--- config.mk ---
export PLATFORM = ihp-sg13g2
export DESIGN_NAME = irq_arbiter_flat
export DESIGN_NICKNAME = d
export VERILOG_FILES = /design/src/rtl/irq_arbiter_if.sv /design/src/rtl/irq_arbiter.sv /design/src/flat_wrapper.sv
export SDC_FILE = /design/constraint.sdc
export NUM_CORES = 1
export LEC_CHECK = 0
export ABC_AREA = 1
export CAP_MARGIN = 5
export CORE_UTILIZATION = 57
export CTS_CLUSTER_SIZE = 4
export DETAILED_ROUTE_END_ITERATION = 16
export DONT_BUFFER_PORTS = 1
export GPL_ROUTABILITY_DRIVEN = 0
export PLACE_DENSITY = 0.76
export SLEW_MARGIN = 15
export SYNTH_ARGS = -nofsm -noshare
export SYNTH_HDL_FRONTEND = slang
export SYNTH_SLANG_ARGS = --single-unit
--- constraint.sdc ---
create_clock -name clk -period 1.2 [get_ports clk]
set_clock_uncertainty 0.05 [all_clocks]
set_input_delay 0.12 -clock clk [delete_from_list [all_inputs] [get_ports clk]]
set_output_delay 0.12 -clock clk [all_outputs]
set_load 0.05 [all_outputs]
--- src/rtl/irq_arbiter_if.sv ---
// Device-bus register port of the interrupt arbiter: word select, write data/strobe and
// combinational read data.
interface irq_arbiter_if;
  logic [1:0]  addr;
  logic [31:0] wd;
  logic        we;
  logic [31:0] rd;

  modport master (output addr, output wd, output we, input rd);
  modport slave  (input addr, input wd, input we, output rd);
endinterface

--- src/rtl/irq_arbiter.sv ---
// Interrupt arbiter: latches edge/level requests, masks them, picks the lowest eligible
// index and holds it as a one-hot HWInt until the CPU acks, then waits for EOI.
module irq_arbiter #(
  parameter int unsigned N_SRC = 6
) (
  input  logic             clk,
  input  logic             reset,
  input  logic [N_SRC-1:0] irq_in,
  irq_arbiter_if.slave     bus,
  input  logic             int_ack,
  output logic [N_SRC-1:0] HWInt
);

  localparam int unsigned IDW = (N_SRC > 1) ? $clog2(N_SRC) : 1;

  typedef enum logic [1:0] {
    IDLE    = 2'd0,
    ASSERT  = 2'd1,
    SERVICE = 2'd2
  } state_t;

  state_t           state_q, state_d;
  logic [N_SRC-1:0] mask_q, mask_d;
  logic [N_SRC-1:0] edge_sel_q, edge_sel_d;
  logic [N_SRC-1:0] pend_q, pend_d;
  logic [N_SRC-1:0] prev_q;
  logic [N_SRC-1:0] hwint_q, hwint_d;
  logic [IDW-1:0]   id_q, id_d;

  logic [N_SRC-1:0] elig, rise, w1c, ack_clr;
  logic [IDW-1:0]   win_id;
  logic             any_elig;
  logic             wr_mask, wr_edge, wr_pend, wr_stat;
  logic             wd_unused;

  assign wd_unused = ^bus.wd[31:N_SRC];

  assign wr_mask = bus.we && (bus.addr == 2'd0);
  assign wr_edge = bus.we && (bus.addr == 2'd1);
  assign wr_pend = bus.we && (bus.addr == 2'd2);
  assign wr_stat = bus.we && (bus.addr == 2'd3);

  assign elig     = pend_q & mask_q;
  assign any_elig = |elig;
  assign rise     = irq_in & ~prev_q;
  assign w1c      = wr_pend ? bus.wd[N_SRC-1:0] : '0;
  assign ack_clr  = (state_q == ASSERT && int_ack) ? (N_SRC'(1) << id_q) : '0;

  always_comb begin
    logic found;
    found  = 1'b0;
    win_id = '0;
    for (int unsigned i = 0; i < N_SRC; i++) begin
      if (elig[i] && !found) begin
        win_id = IDW'(i);
        found  = 1'b1;
      end
    end
  end

  // Edge bits: a fresh rising edge beats any same-cycle clear. Level bits track the line.
  always_comb begin
    mask_d     = wr_mask ? bus.wd[N_SRC-1:0] : mask_q;
    edge_sel_d = wr_edge ? bus.wd[N_SRC-1:0] : edge_sel_q;
    pend_d     = (edge_sel_q & ((pend_q & ~(w1c | ack_clr)) | rise))
               | (~edge_sel_q & irq_in);
  end

  always_comb begin
    state_d = state_q;
    id_d    = id_q;
    hwint_d = '0;
    unique case (state_q)
      IDLE: begin
        if (any_elig) begin
          state_d = ASSERT;
          id_d    = win_id;
        end
      end
      ASSERT: begin
        if (int_ack) begin
          state_d = SERVICE;
        end else if (!elig[id_q]) begin
          state_d = IDLE;
          id_d    = '0;
        end
      end
      SERVICE: begin
        if (wr_stat) begin
          state_d = IDLE;
          id_d    = '0;
        end
      end
      default: begin
        state_d = IDLE;
        id_d    = '0;
      end
    endcase
    if (state_d == ASSERT) hwint_d = N_SRC'(1) << id_d;
  end

  always_ff @(posedge clk or negedge reset) begin
    if (!reset) begin
      state_q    <= IDLE;
      id_q       <= '0;
      mask_q     <= '0;
      edge_sel_q <= '0;
      pend_q     <= '0;
      prev_q     <= '0;
      hwint_q    <= '0;
    end else begin
      state_q    <= state_d;
      id_q       <= id_d;
      mask_q     <= mask_d;
      edge_sel_q <= edge_sel_d;
      pend_q     <= pend_d;
      prev_q     <= irq_in;
      hwint_q    <= hwint_d;
    end
  end

  assign HWInt = hwint_q;

  always_comb begin
    bus.rd = '0;
    unique case (bus.addr)
      2'd0: bus.rd = 32'(mask_q);
      2'd1: bus.rd = 32'(edge_sel_q);
      2'd2: bus.rd = 32'(pend_q);
      2'd3: begin
        if (state_q != IDLE) begin
          bus.rd[31]      = 1'b1;
          bus.rd[IDW-1:0] = id_q;
        end
      end
      default: bus.rd = '0;
    endcase
  end

endmodule

--- src/flat_wrapper.sv ---
// flat-port wrapper written by rule: the top's interface ports become plain ports
module irq_arbiter_flat 
#(
  parameter int unsigned N_SRC = 6
)
  (clk, reset, irq_in, int_ack, HWInt, bus_addr, bus_wd, bus_we, bus_rd);
  irq_arbiter_if bus_i ();
  input  logic clk;
  input  logic reset;
  input  logic [N_SRC-1:0] irq_in;
  input  logic int_ack;
  output logic [N_SRC-1:0] HWInt;
  input wire logic [$bits(bus_i.addr)-1:0] bus_addr;
  input wire logic [$bits(bus_i.wd)-1:0] bus_wd;
  input wire logic [$bits(bus_i.we)-1:0] bus_we;
  output wire logic [$bits(bus_i.rd)-1:0] bus_rd;
  assign bus_i.addr = bus_addr;
  assign bus_i.wd = bus_wd;
  assign bus_i.we = bus_we;
  assign bus_rd = bus_i.rd;
  irq_arbiter #(.N_SRC(N_SRC)) u_core (.clk(clk), .reset(reset), .irq_in(irq_in), .bus(bus_i), .int_ack(int_ack), .HWInt(HWInt));
endmodule
**Word level (Yosys, flattened, before mapping)**

Index checks and enable logic that the tools add are counted.

- Register bits: 35
- Input bits: 44
- Output and inout port bits: 38

- Order comparisons: 1
- Eq/ne operators: 6
- Shift-type cells: 2
- Multiplexer cells: 30
- Bitwise operators: 11
- Reduce and logical (&&, ||, !) cells: 20

Operators with widths:

| kind | count |
|---|---|
| $and A6 B6 Y6 | 5 |
| $mux W3 | 9 |
| $mux W6 | 3 |
| $not A6 Y6 | 3 |
| $or A6 B6 Y6 | 3 |
| $pmux W3 S3 | 2 |
| $pmux W3 S4 | 1 |
| $shl A1 B3 Y6 const A | 2 |
| $logic_and A1 B1 Y1 | 10 |
| $mux W1 | 8 |
| $mux W2 | 4 |
| $eq A2 B1 Y1 const B | 3 |
| $eq A2 B2 Y1 const B | 3 |
| $pmux W2 S3 | 1 |
| $reduce_or A6 Y1 | 1 |
| $logic_not A1 Y1 | 5 |
| $logic_not A2 Y1 | 2 |
| $lt A3 B4 Y1 const B | 1 |
| $bmux W1 S3 | 1 |
| $reduce_or A3 Y1 | 1 |
| $pmux W1 S2 | 1 |
| $reduce_bool A2 Y1 | 1 |

**Logic depth before layout (Yosys ltp)**

Gate-level depths: netlist of run 1.

- Depth in word-level cells: 21
- Depth in mapped cells: 12
- Gate-level depth less buffers: 12

**Worst setup path before layout of run 1**

No wires, ideal clock.

- Path kind: register to output
- From: reg u_core.state_q[1]
- To: out bus_rd[0]
- Arrival: 1.162 ns
- Path slack: -0.132 ns
- Cell stages (with the launch flop): 5
- Path buffers: 0
- Cells stage by stage: dfrbpq_1 nor2_1 nor3_1 nand2_1 nand4_1

- Longest elaborated chain between the ends: 3

RTL lines:

| item | line | source |
|---|---|---|
| from (decl) | irq_arbiter.sv:22 | `state_t state_q, state_d;` |
| from (signal assigned) | irq_arbiter.sv:112 | `state_q <= state_d;` |
| $reduce_bool A2 Y1 | irq_arbiter.sv:131 | `if (state_q != IDLE) begin` |
| $mux W3 | irq_arbiter.sv:131 |  |
| $pmux W3 S4 | irq_arbiter.sv:126 | `unique case (bus.addr)` |
| to (decl) | flat_wrapper.sv:16 | `output wire logic [$bits(bus_i.rd)-1:0] bus_rd;` |

No other way between the ends.

**Final worst setup path of run 1**

- From: reg u_core.id_q[1]
- To: reg u_core.hwint_q[0], in the netlist u_core.HWInt[0]

- Longest elaborated chain between the ends: 7
- Elaborated cells between the ends (all ways): 13
- Those cells by class: 1 x eq/ne; 1 x shift; 11 x mux

RTL lines:

| item | line | source |
|---|---|---|
| from (decl) | irq_arbiter.sv:28 | `logic [IDW-1:0] id_q, id_d;` |
| from (signal assigned) | irq_arbiter.sv:113 | `id_q <= id_d;` |
| $bmux W1 S3 | irq_arbiter.sv:83 | `end else if (!elig[id_q]) begin` |
| $mux W1 (implied by the code) | irq_arbiter.sv:83 |  |
| $mux W3 | irq_arbiter.sv:83 |  |
| $mux W3 | irq_arbiter.sv:81 | `if (int_ack) begin` |
| $pmux W3 S3 | irq_arbiter.sv:73 | `unique case (state_q)` |
| named net u_core.id_d[0] | irq_arbiter.sv:28 |  |
| $shl A1 B3 Y6 | irq_arbiter.sv:99 | `if (state_d == ASSERT) hwint_d = N_SRC'(1) << id_d;` |
| $mux W6 | irq_arbiter.sv:99 |  |
| named net u_core.hwint_d[0] | irq_arbiter.sv:27 | `logic [N_SRC-1:0] hwint_q, hwint_d;` |
| to (signal assigned) | irq_arbiter.sv:118 | `hwint_q <= hwint_d;` |
| to (decl) | irq_arbiter.sv:27 |  |

The timed path passes the listed nets, and every way through them passes these cells. The select of a mux whose other input is x is not followed.
A chain may end at the register's enable or synchronous reset.

==> summary.md, run 1 <==
| Metric | Value |
|---|---|
| Outcome | finished, violations left |
| Failing checks | fanout limit |
| CP Cell Sequence | inv_4 > nand2_2 > nor2_2 > nor2_2 > nand3_1 > nand2_2 > nand3_1 > nand2_1 > nand2_2 > nor3_1 |
| Die H | between 100 and 150 um |
| Multiplexer share of the synthesized area | 0 |
| Area of the multi-input gates | 1370 sq um |
| Tmin final | 1.10 ns |
| Clock Latency Late Sink | between 0.2 and 0.25 ns |
| Xor and xnor fraction of the mapped netlist area | 0 |
| CTS Buf Count | 9 |
| Initial Util | 0.591 |
| Metal4 WL | 159 um |
| Synthesis-to-finish area growth | 13.9% |
| Layout cell share with drive strength beyond 1 | 0.154 |
| Synth Cell Area | around 3500 sq um |
| Routed Antenna Nets | 0 |
| Via density | 5.33 |
| Htree depth | 3 |
| Worst EP required | around 1.2 ns |
| N_diodes | 0 |
| Synth warnings | 1 |
| Fin. Hold Viols | 0 |
| Fmax | between 0.9 and 1 GHz |
| Yosys cell types | 23 |
| Register area share after synthesis | 0.496 |
| Worst ir drop on vdd | 15.1 mV |
| Simple-Gate Fraction of Synth Area | 0.308 |
| Final setup violating endpoints | 0 |
| Max_cap viols | 0 |
| Startpoint Class | register |
| Crit Path Max Fanout | 6 |
| DR vias | between 1,500 and 2,000 |
| Slew margin rel. | 0.880 |
| Die Area | 12,700 sq um |
| CP top delay family | simple AND/OR/NAND/NOR gates |
| Top Ports | 82 |
| Core box area | 5840 sq um |
| Clock slew at reported path FFs | 0.04 ns |
| CTS Buffer Depth | 2 |
| Total track usage | 0.0696 |
| Crit path capture type | register |
| Critical Path Max Stage Delay | between 0.2 and 0.25 ns |
| Reg area | between 1500 and 2000 sq um |
| Cells on Worst Hold Path | 2 |
| Root buf cell | buf_4 |
| Initial DRC count | just under 60 |
| Cells after synthesis | 249 |
| Initial DRT Pass Iterations | 4 |
| DRT Wirelength | about 6200 um |
| R2R Setup Slk | 0.1 ns |
| Worst min-delay path class | primary input to register |
| Arr. time, crit path | roughly 1.1 ns |
| Post-synth top cells | nand2_1, dfrbpq_1, buf_1 |
| Metal2 Wirelength | about 3200 um |
| Slowest-stage cell, CP | dfrbpq_2 |
| Top_reg_cell synth | dfrbpq_1 |
| Clk sink count | 35 |
| Detailed Place HPWL | roughly 4700 um |
| Top cells by area, synth | dfrbpq_1, nand2_1, o21ai_1, buf_1, nor2_1 |
| Horiz. Die Dim | 113 um |
| FP Rows | 20 |
| R2R depth | 10 |
| Count leader, synth | nand2_1 |
| Nets | 326 |
| DRC | 0 |
| Buf/Inv on CP | 1 |
| Stages on the worst setup path | 10 |
| Unrepaired setup endpoints after global routing | yes |
| Tapcell count | 0 |
| Crit Path Category | register to register |
| Largest net degree at the start of global routing | 36 |
| Fill cells | 300 |
| Fin Setup TNS | 0 ns |
| RR Endpoint | u_core.HWInt[0] |
| Final Slew Violations | 0 |
| Mean Syn Cell Area | approximately 14 sq um |
| WL/cell | 21.8 um |
| FF+latch count, synth | 35 |
| Cell taking the most area after synthesis | dfrbpq_1 |
| Vias in the first global route | ~1,600 |
| Leakage | between 100 and 150 nW |
| I/O Buffers | 0 |
| Largest family of logic cells by synthesized area | simple AND/OR/NAND/NOR gates |
| Initial antenna violation count | 0 |
| PD cells | about 900 nW/um^2 |
| Crit-path most repeated cell | nand2_2 |
| Tightest Pin Transition | around 0.3 ns |
| DR WL Metal3 | approximately 2800 um |
| Worst setup slack after layout | around 0.096 ns |
| First-pass GRT wire length | 9590 um |
| CTS tree | done |
| Overflow left after global routing | 0 |
| Crit path to | u_core.HWInt[0] |
| Critical path origin | u_core.id_q[1] |
| Compound-Gate Fraction of Synth Area | 0.0840 |
| Pre-CTS setup slack | approximately 0.054 ns |
| Pins over their fanout limit | 1 |
| Final cycle utilization of the critical path | 0.920 |
| Start of the worst register-to-register path | u_core.id_q[1] |
| Synth top area share | 0.496 |
-- routing by layer --
layer   track usage  share of wire  vias to the layer above
Metal4     0.000382          0.026                        0
Metal5            0              0                        -
Metal2        0.170           0.52                      656
Metal1            -              -                      832
Metal3        0.115           0.45                       31
-- worst register-to-register path: stages (launching register included) --
cell	delay, ns
dfrbpq_2	0.23
inv_4	0.04
nand2_2	0.06
nor2_2	0.04
nor2_2	0.05
nand3_1	0.12
nand2_2	0.07
nand3_1	0.07
nand2_1	0.05
nand2_2	0.09
nor3_1	0.09
-- cells in the final DEF (no fill, tap or decap) --
master         netlist  routed
a21o_1               2       2
a21oi_1              1       1
a21oi_2              2       2
buf_1               26      10
buf_16               0       1
buf_2                1       2
buf_4                0      10
dfrbpq_1            35      32
dfrbpq_2             0       3
dlygate4sd3_1        0      11
inv_1               25      30
inv_2                3       3
inv_4                2       2
nand2_1             59      59
nand2_2             11      11
nand3_1             12      12
nand3b_1             4       4
nand4_1              4       4
nor2_1              19      18
nor2_2               6       7
nor2b_1              4       4
nor2b_2              1       1
nor3_1               4       3
nor3_2               1       2
o21ai_1             25      25
or2_1                1       1
tielo                1      25
-- through the flow --
stage / cells / hold WS [ns] / cell area (sq um) / power (mW) / util
after floorplan: 273 / 0.102 / 3640 / 2.76 / -
final: 285 / 0.00519 / 3940 / 3.54 / 0.674
after global placement: 258 / 0.103 / 3530 / 2.90 / 0.603
after detailed placement: 258 / 0.103 / 3530 / 2.91 / 0.603
after CTS: 283 / -0.0533 / 3860 / 3.50 / 0.661
after global routing: 285 / 0.0110 / 3940 / 3.71 / 0.674
-- worst min path at each step --
| stage | startpoint | endpoint | slack, ns |
|---|---|---|---|
| CTS | reset | u_core.pend_q[4] | -0.05 |
| floorplan | irq_in[0] | u_core.prev_q[0] | 0.10 |
| global placement | irq_in[3] | u_core.prev_q[3] | 0.10 |
| finish | bus_wd[1] | u_core.edge_sel_q[1] | 0.005 |
| global route | bus_wd[1] | u_core.edge_sel_q[1] | 0.01 |
| detailed placement | irq_in[3] | u_core.prev_q[3] | 0.10 |
-- power by group --
part,total [mW],internal (mW),switching (mW)
logic,0.903,0.310,0.593
clock network,0.566,0.287,0.278
registers,2.07,1.87,0.201
total,3.54,2.47,1.07
-- logic make-up after synthesis --
kind of cell    Yosys count
other cells               1
flops                    35
buf+inv                  57
compound gates           30
simple gates            126
-- area by class of cell --
type,count,area share
clock buffers,9,0.0332
clock inverters,5,0.00692
inverters,30,0.0456
multi-input cells,156,0.347
flip-flops and latches,35,0.437
tie cells,25,0.0461
repair buffers,25,0.0839
-- what timing repair did --
action	in CTS	in global routing
hold endpoints to repair	56	35
pin swaps	0	1
gates resized for setup	1	7
endpoints found under the setup margin	1	9
setup buffers	0	1
hold buffers	11	1
-- sequential cells by signal, indices dropped and copies added (netlist names) --
register / count
u_core.state_q: 2
u_core.pend_q: 6
u_core.HWInt: 6
u_core.prev_q: 6
u_core.edge_sel_q: 6
u_core.id_q: 3
u_core.mask_q: 6
Note: power is estimated with default switching activity, not from simulation.
==> run 2: changes to the inputs <==
--- a/config.mk
+++ b/config.mk
@@ -5,8 +5,9 @@
 export SDC_FILE = /design/constraint.sdc
 export NUM_CORES = 1
 export LEC_CHECK = 0
-export ABC_AREA = 1
+export ABC_AREA = 0
 export CAP_MARGIN = 5
+export CORE_MARGIN = 25
 export CORE_UTILIZATION = 57
 export CTS_CLUSTER_SIZE = 4
 export DETAILED_ROUTE_END_ITERATION = 16
==> summary.md, run 2 <==
| Metric | Value |
|---|---|
| Outcome | finished, violations left |
| Failing checks | setup timing |
| Synth top area share | 0.514 |
| Initial DRT Pass Iterations | 4 |
| Startpoint Class | register |
| Top_reg_cell synth | dfrbpq_1 |
| Final cycle utilization of the critical path | 1.17 |
| Detailed Place HPWL | ~5200 um |
| RR Endpoint | u_core.HWInt[5] |
| Max_cap viols | 0 |
| Arr. time, crit path | ~1.5 ns |
| Cells after synthesis | 190 |
| Most frequent cells in the layout | buf_1, dfrbpq_1, tielo |
| Synth warnings | 1 |
| Fill cells | between 200 and 250 |
| Die H | ~130 um |
| Layout cell share with drive strength beyond 1 | 0.157 |
| PD cells | about 900 nW/um^2 |
| Synth Cell Area | around 3300 sq um |
| Final design utilization | 0.754 |
| Routed Antenna Nets | 0 |
| Most common cell after layout, fill and taps aside | buf_1 |
| First-pass GRT wire length | just over 10,000 um |
| Area after DPL | ~3500 sq um |
| Nets | approximately 300 |
| Vias in the first global route | 1,528 |
| Crit Path Category | register to register |
| FF+latch count, synth | 35 |
| Top cells by area, synth | dfrbpq_1, mux2_1, buf_1, a221oi_1, nand2_1 |
| Hold WS | between 0.015 and 0.02 ns |
| Final Instance Area | roughly 4000 sq um |
| Core box area | ~5400 sq um |
| Via density | 5.97 |
| Clock slew at reported path FFs | approximately 0.040 ns |
| Clock Latency Late Sink | approximately 0.22 ns |
| Htree depth | 3 |
| Worst min-delay path class | primary input to register |
| R2R depth | 9 |
| Yosys cell types | 25 |
| Initial antenna violation count | 0 |
| FP Rows | 19 |
| R2R Setup Slk | -0.20 ns |
| Fin. Hold Viols | 0 |
| Fmax | between 0.7 and 0.8 GHz |
| Total track usage | 0.0606 |
| Cell taking the most area after synthesis | dfrbpq_1 |
| DR vias | 1,522 |
| Critical path origin | u_core.id_q[0] |
| Hold path endpoint | u_core.pend_q[4] |
| Worst ir drop on vdd | around 10 mV |
| Pre-CTS setup slack | -0.212 ns |
| N_diodes | 0 |
| Tmin final | around 1.4 ns |
| CTS Buffer Depth | 2 |
| Leakage | around 110 nW |
| Tapcell count | 0 |
| Largest net degree at the start of global routing | 36 |
| Tightest Pin Transition | ~0.25 ns |
| CTS Buf Count | 9 |
| Cells on Worst Hold Path | 2 |
| Worst hold start | bus_wd[4] |
| I/O Buffers | 0 |
| Overflow left after global routing | 0 |
| Crit path capture type | register |
| Slew margin rel. | 0.899 |
| Crit Path Max Fanout | 7 |
| Initial Util | 0.613 |
| Final Slew Violations | 0 |
| Final setup violating endpoints | 10 |
| Count leader, synth | dfrbpq_1 |
| Register area share after synthesis | 0.514 |
| Root buf cell | buf_4 |
| Post-synth top cells | dfrbpq_1, buf_1, nand2_1 |
| Synthesis-to-finish area growth | 23.0% |
| Fin Setup TNS | -1.35 ns |
| Worst setup slack after layout | -0.198 ns |
| Top Ports | 82 |
| CTS tree | done |
| Horiz. Die Dim | between 100 and 150 um |
| DRT Wirelength | around 7000 um |
| Worst EP required | roughly 1.3 ns |
| Mean Syn Cell Area | 17.6 sq um |
| Start of the worst register-to-register path | u_core.id_q[0] |
| Clk sink count | 35 |
| DRC | 0 |
| Unrepaired setup endpoints after global routing | yes |
| Die Area | roughly 16,000 sq um |
| Pins over their fanout limit | 0 |
| WL/cell | between 20 and 30 um |
| Initial DRC count | 101 |
[run 2: cell types whose count changed after synthesis, moves of 11 or more]
cell,previous run,this run
inv_1,25,7
o21ai_1,25,6
nand2_2,11,0
mux2_1,0,12
nor2_1,19,6
nand2_1,59,18
[run 2: repair_timing]
item	in CTS	in global routing
hold buffers	14	2
endpoints found under the setup margin	12	15
pin swaps	7	8
cloned	0	0
gates resized for setup	14	17
hold endpoints to repair	59	2
setup buffers	1	7
[run 2: layer usage]
| metal | GRT usage | vias to the layer above | routed length, um |
|---|---|---|---|
| Metal5 | 0 | - | 0 |
| Metal4 | 0 | 0 | 334 |
| Metal3 | 0.0980 | 62 | 3240 |
| Metal2 | 0.150 | 686 | 3620 |
| Metal1 | - | 774 | - |
[run 2: final cells by class]
| cell class | instances | area [sq um] | area share |
|---|---|---|---|
| inverter | 8 | 58.1 | 0.0141 |
| clock inverter | 5 | 27.2 | 0.00663 |
| multi-input combinational | 115 | 1360 | 0.331 |
| tie | 25 | 181 | 0.0442 |
| timing repair buffer | 58 | 626 | 0.152 |
| sequential | 35 | 1720 | 0.420 |
| clock buffer | 9 | 131 | 0.0318 |
[run 2: critical path, stage by stage (launching register included)]
cell,delay (ns)
dfrbpq_2,0.23
buf_1,0.09
nand3b_1,0.11
a21o_1,0.14
a221oi_1,0.22
buf_1,0.13
o21ai_1,0.07
and2_2,0.12
buf_1,0.08
nor2_2,0.05
[run 2: cell families after synthesis]
| kind of cell | Yosys count | share of synthesized area |
|---|---|---|
| AND/OR/NAND/NOR | 65 | 0.172 |
| buffers and inverters | 39 | 0.0913 |
| flip-flops | 35 | 0.514 |
| other | 1 | 0.00217 |
| multiplexers | 15 | 0.0995 |
| AO/OA/AOI/OAI | 35 | 0.122 |
[run 2: through the flow]
step,total power [mW],cells
6_report,3.78,255
4_1_cts,3.63,240
3_3_place_gp,2.92,211
3_5_place_dp,2.96,211
2_1_floorplan,2.74,214
5_1_grt,3.96,255
[run 2: worst max-delay path by stage]
stage	endpoint	slack, ns	cells after the start
final	u_core.HWInt[5]	-0.20	9
after global routing	u_core.HWInt[1]	-0.31	9
after CTS	u_core.HWInt[3]	-0.15	7
after detailed placement	u_core.HWInt[0]	-0.21	7
after global placement	u_core.HWInt[2]	-0.14	8
after floorplan	u_core.HWInt[0]	0.04	7
[run 2: power by group]
| part | internal (mW) | switching [mW] |
|---|---|---|
| Sequential | 1.88 | 0.210 |
| Clock | 0.287 | 0.270 |
| Combinational | 0.508 | 0.630 |
==> run 3: changes to the inputs <==
--- a/config.mk
+++ b/config.mk
@@ -8,12 +8,12 @@
 export ABC_AREA = 0
 export CAP_MARGIN = 5
 export CORE_MARGIN = 25
-export CORE_UTILIZATION = 57
+export CORE_UTILIZATION = 40
 export CTS_CLUSTER_SIZE = 4
 export DETAILED_ROUTE_END_ITERATION = 16
 export DONT_BUFFER_PORTS = 1
 export GPL_ROUTABILITY_DRIVEN = 0
-export PLACE_DENSITY = 0.76
+export PLACE_DENSITY = 0.56
 export SLEW_MARGIN = 15
 export SYNTH_ARGS = -nofsm -noshare
 export SYNTH_HDL_FRONTEND = slang
==> summary.md, run 3 (synthesized netlist as in run 2, its figures left out) <==
| Metric | Value |
|---|---|
| RR Endpoint | u_core.HWInt[1] |
| First-pass GRT wire length | between 10,000 and 15,000 um |
| CP top delay family | compound AO/OA/AOI/OAI gates |
| Most common cell after layout, fill and taps aside | dfrbpq_1 |
| Total track usage | 0.0503 |
| Fin. Hold Viols | 0 |
| Critical path origin | u_core.id_q[0] |
| N_diodes | 0 |
| Final Slew Violations | 0 |
| Crit path capture type | register |
| Switching fraction of total power | 0.292 |
| Arr. time, crit path | ~1.4 ns |
| Crit Path Category | register to register |
| Worst min-delay path class | primary input to register |
| Vias in the first global route | roughly 1,600 |
| Detailed Place HPWL | 5600 um |
| Final setup violating endpoints | 10 |
| Initial DRT Pass Iterations | 4 |
| Slew margin rel. | 0.901 |
| Register share of total power | 0.549 |
| Initial Util | 0.423 |
| CP Cell Sequence | buf_2 > and2_1 > a221oi_1 > a221oi_1 > a21oi_1 > or2_2 > nor3_2 |
| DRT Wirelength | just over 7000 um |
| Initial DRC count | ~120 |
| Fill cells | 446 |
| Worst hold start | bus_wd[2] |
| WL/cell | approximately 29 um |
| Nets | 290 |
| Max_cap viols | 0 |
| CTS Buf Count | 9 |
| Start of the worst register-to-register path | u_core.id_q[0] |
| Crit Path Max Fanout | 8 |
| R2R Setup Slk | -0.13 ns |
| Htree depth | 3 |
| Leakage | approximately 260 nW |
| PD cells | between 900 and 1000 nW/um^2 |
| Horiz. Die Dim | 141 um |
| Routed Antenna Nets | 0 |
| CTS Buffer Depth | 2 |
| Crit path to | u_core.HWInt[1] |
| Outcome | finished, violations left |
| I/O Buffers | 0 |
| Startpoint Class | register |
| Worst ir drop on vdd | about 19 mV |
| Layout cell share with drive strength beyond 1 | 0.177 |
| Clock power frac | 0.149 |
| Die H | approximately 140 um |
| Stages on the worst setup path | 7 |
| Clock slew at reported path FFs | about 0.04 ns |
| Tmin final | 1.33 ns |
| FP Rows | 23 |
| Unrepaired setup endpoints after global routing | yes |
| Via density | roughly 6 |
| CTS tree | done |
| Root buf cell | buf_4 |
| Area after DPL | between 3000 and 4000 sq um |
| Slowest-stage cell, CP | a221oi_1 |
| Pins over their fanout limit | 1 |
| Final Instance Area | roughly 4100 sq um |
| Area of the multi-input gates | about 1400 sq um |
| Fmax | 0.753 GHz |
| Crit-path most repeated cell | a221oi_1 |
| Final cycle utilization of the critical path | 1.11 |
| Tightest Pin Transition | approximately 0.25 ns |
| Top Ports | a little over 80 |
| Tapcell count | 0 |
| Core box area | between 7000 and 8000 sq um |
| Reg area | 1720 sq um |
| Most frequent cells in the layout | dfrbpq_1, buf_1, tielo |
| P_sw | 1.10 mW |
| Internal power | 2.65 mW |
| Critical Path Max Stage Delay | ~0.25 ns |
| Synthesis-to-finish area growth | 22.2% |
| Buf/Inv on CP | 1 |
| Largest net degree at the start of global routing | 36 |
| Pre-CTS setup slack | -0.136 ns |
| Worst EP required | between 1 and 1.5 ns |
| Clk sink count | 35 |
| DRC | 0 |
| Combinational share of power | 0.301 |
| Clock Latency Late Sink | ~0.22 ns |
| Overflow left after global routing | 0 |
| R2R depth | 7 |
| DR vias | ~1,500 |
| Failing checks | fanout limit, setup timing |
| Initial antenna violation count | 0 |
| Die Area | 20,000 sq um |
| Worst setup slack after layout | -0.128 ns |
run 3: cell count changes in the layout (fill, tap and decap cells not counted), sizes merged:
| cell | delta |
|---|---|
| dlygate4sd3 | -2 |
| buf | -4 |
run 3: stage by stage:
step | utilization | TNS [ns] | power [mW] | hold WS, ns | std cells
after floorplan | - | 0 | 2.74 | 0.102 | 214
after global placement | 0.446 | -0.822 | 2.96 | 0.103 | 218
after detailed placement | 0.446 | -0.984 | 2.99 | 0.103 | 218
after CTS | 0.494 | -0.535 | 3.62 | -0.0399 | 244
after global routing | 0.517 | -1.62 | 3.95 | 0.00727 | 249
final | 0.517 | -0.760 | 3.75 | 0.0304 | 249
run 3: metal layers:
metal / vias to the layer above / share of wire / GRT usage / wire length [um]
Metal1: 758 / - / - / -
Metal2: 695 / 0.53 / 0.126 / 3810
Metal3: 36 / 0.44 / 0.0801 / 3180
Metal4: 0 / 0.026 / 0.000934 / 186
Metal5: - / 0 / 0 / 0
run 3: area by class of cell:
cell class	instances	area share
tie cells	25	0.0445
repair buffers	52	0.144
flip-flops and latches	35	0.422
multi-input cells	115	0.335
clock inverters	5	0.00667
clock buffers	9	0.0320
inverters	8	0.0156
run 3: how the worst min path moves through the flow:
| stage | endpoint | slack (ns) | depth (start not counted) |
|---|---|---|---|
| final | u_core.pend_q[2] | 0.03 | 2 |
| after global routing | u_core.pend_q[2] | 0.007 | 2 |
| after CTS | u_core.state_q[1] | -0.04 | 0 |
| after detailed placement | u_core.prev_q[4] | 0.10 | 0 |
| after global placement | u_core.prev_q[0] | 0.10 | 0 |
| after floorplan | u_core.prev_q[0] | 0.10 | 0 |
run 3: power groups by stage:
stage	clock network (mW)	registers, mW	logic (mW)
final	0.560	2.06	1.13
after global routing	0.635	2.08	1.23
after CTS	0.584	2.06	0.981
after detailed placement	0	2.07	0.921
after global placement	0	2.06	0.899
after floorplan	0	2.04	0.701
run 3: repair_timing:
item | 4_1_cts | 5_1_grt
gates cloned | 0 | 0
setup endpoints to repair | 11 | 15
setup buffers | 0 | 2
hold buffers | 12 | 3
gates resized for setup | 7 | 27
pin swaps | 3 | 9
hold endpoints to repair | 59 | 37
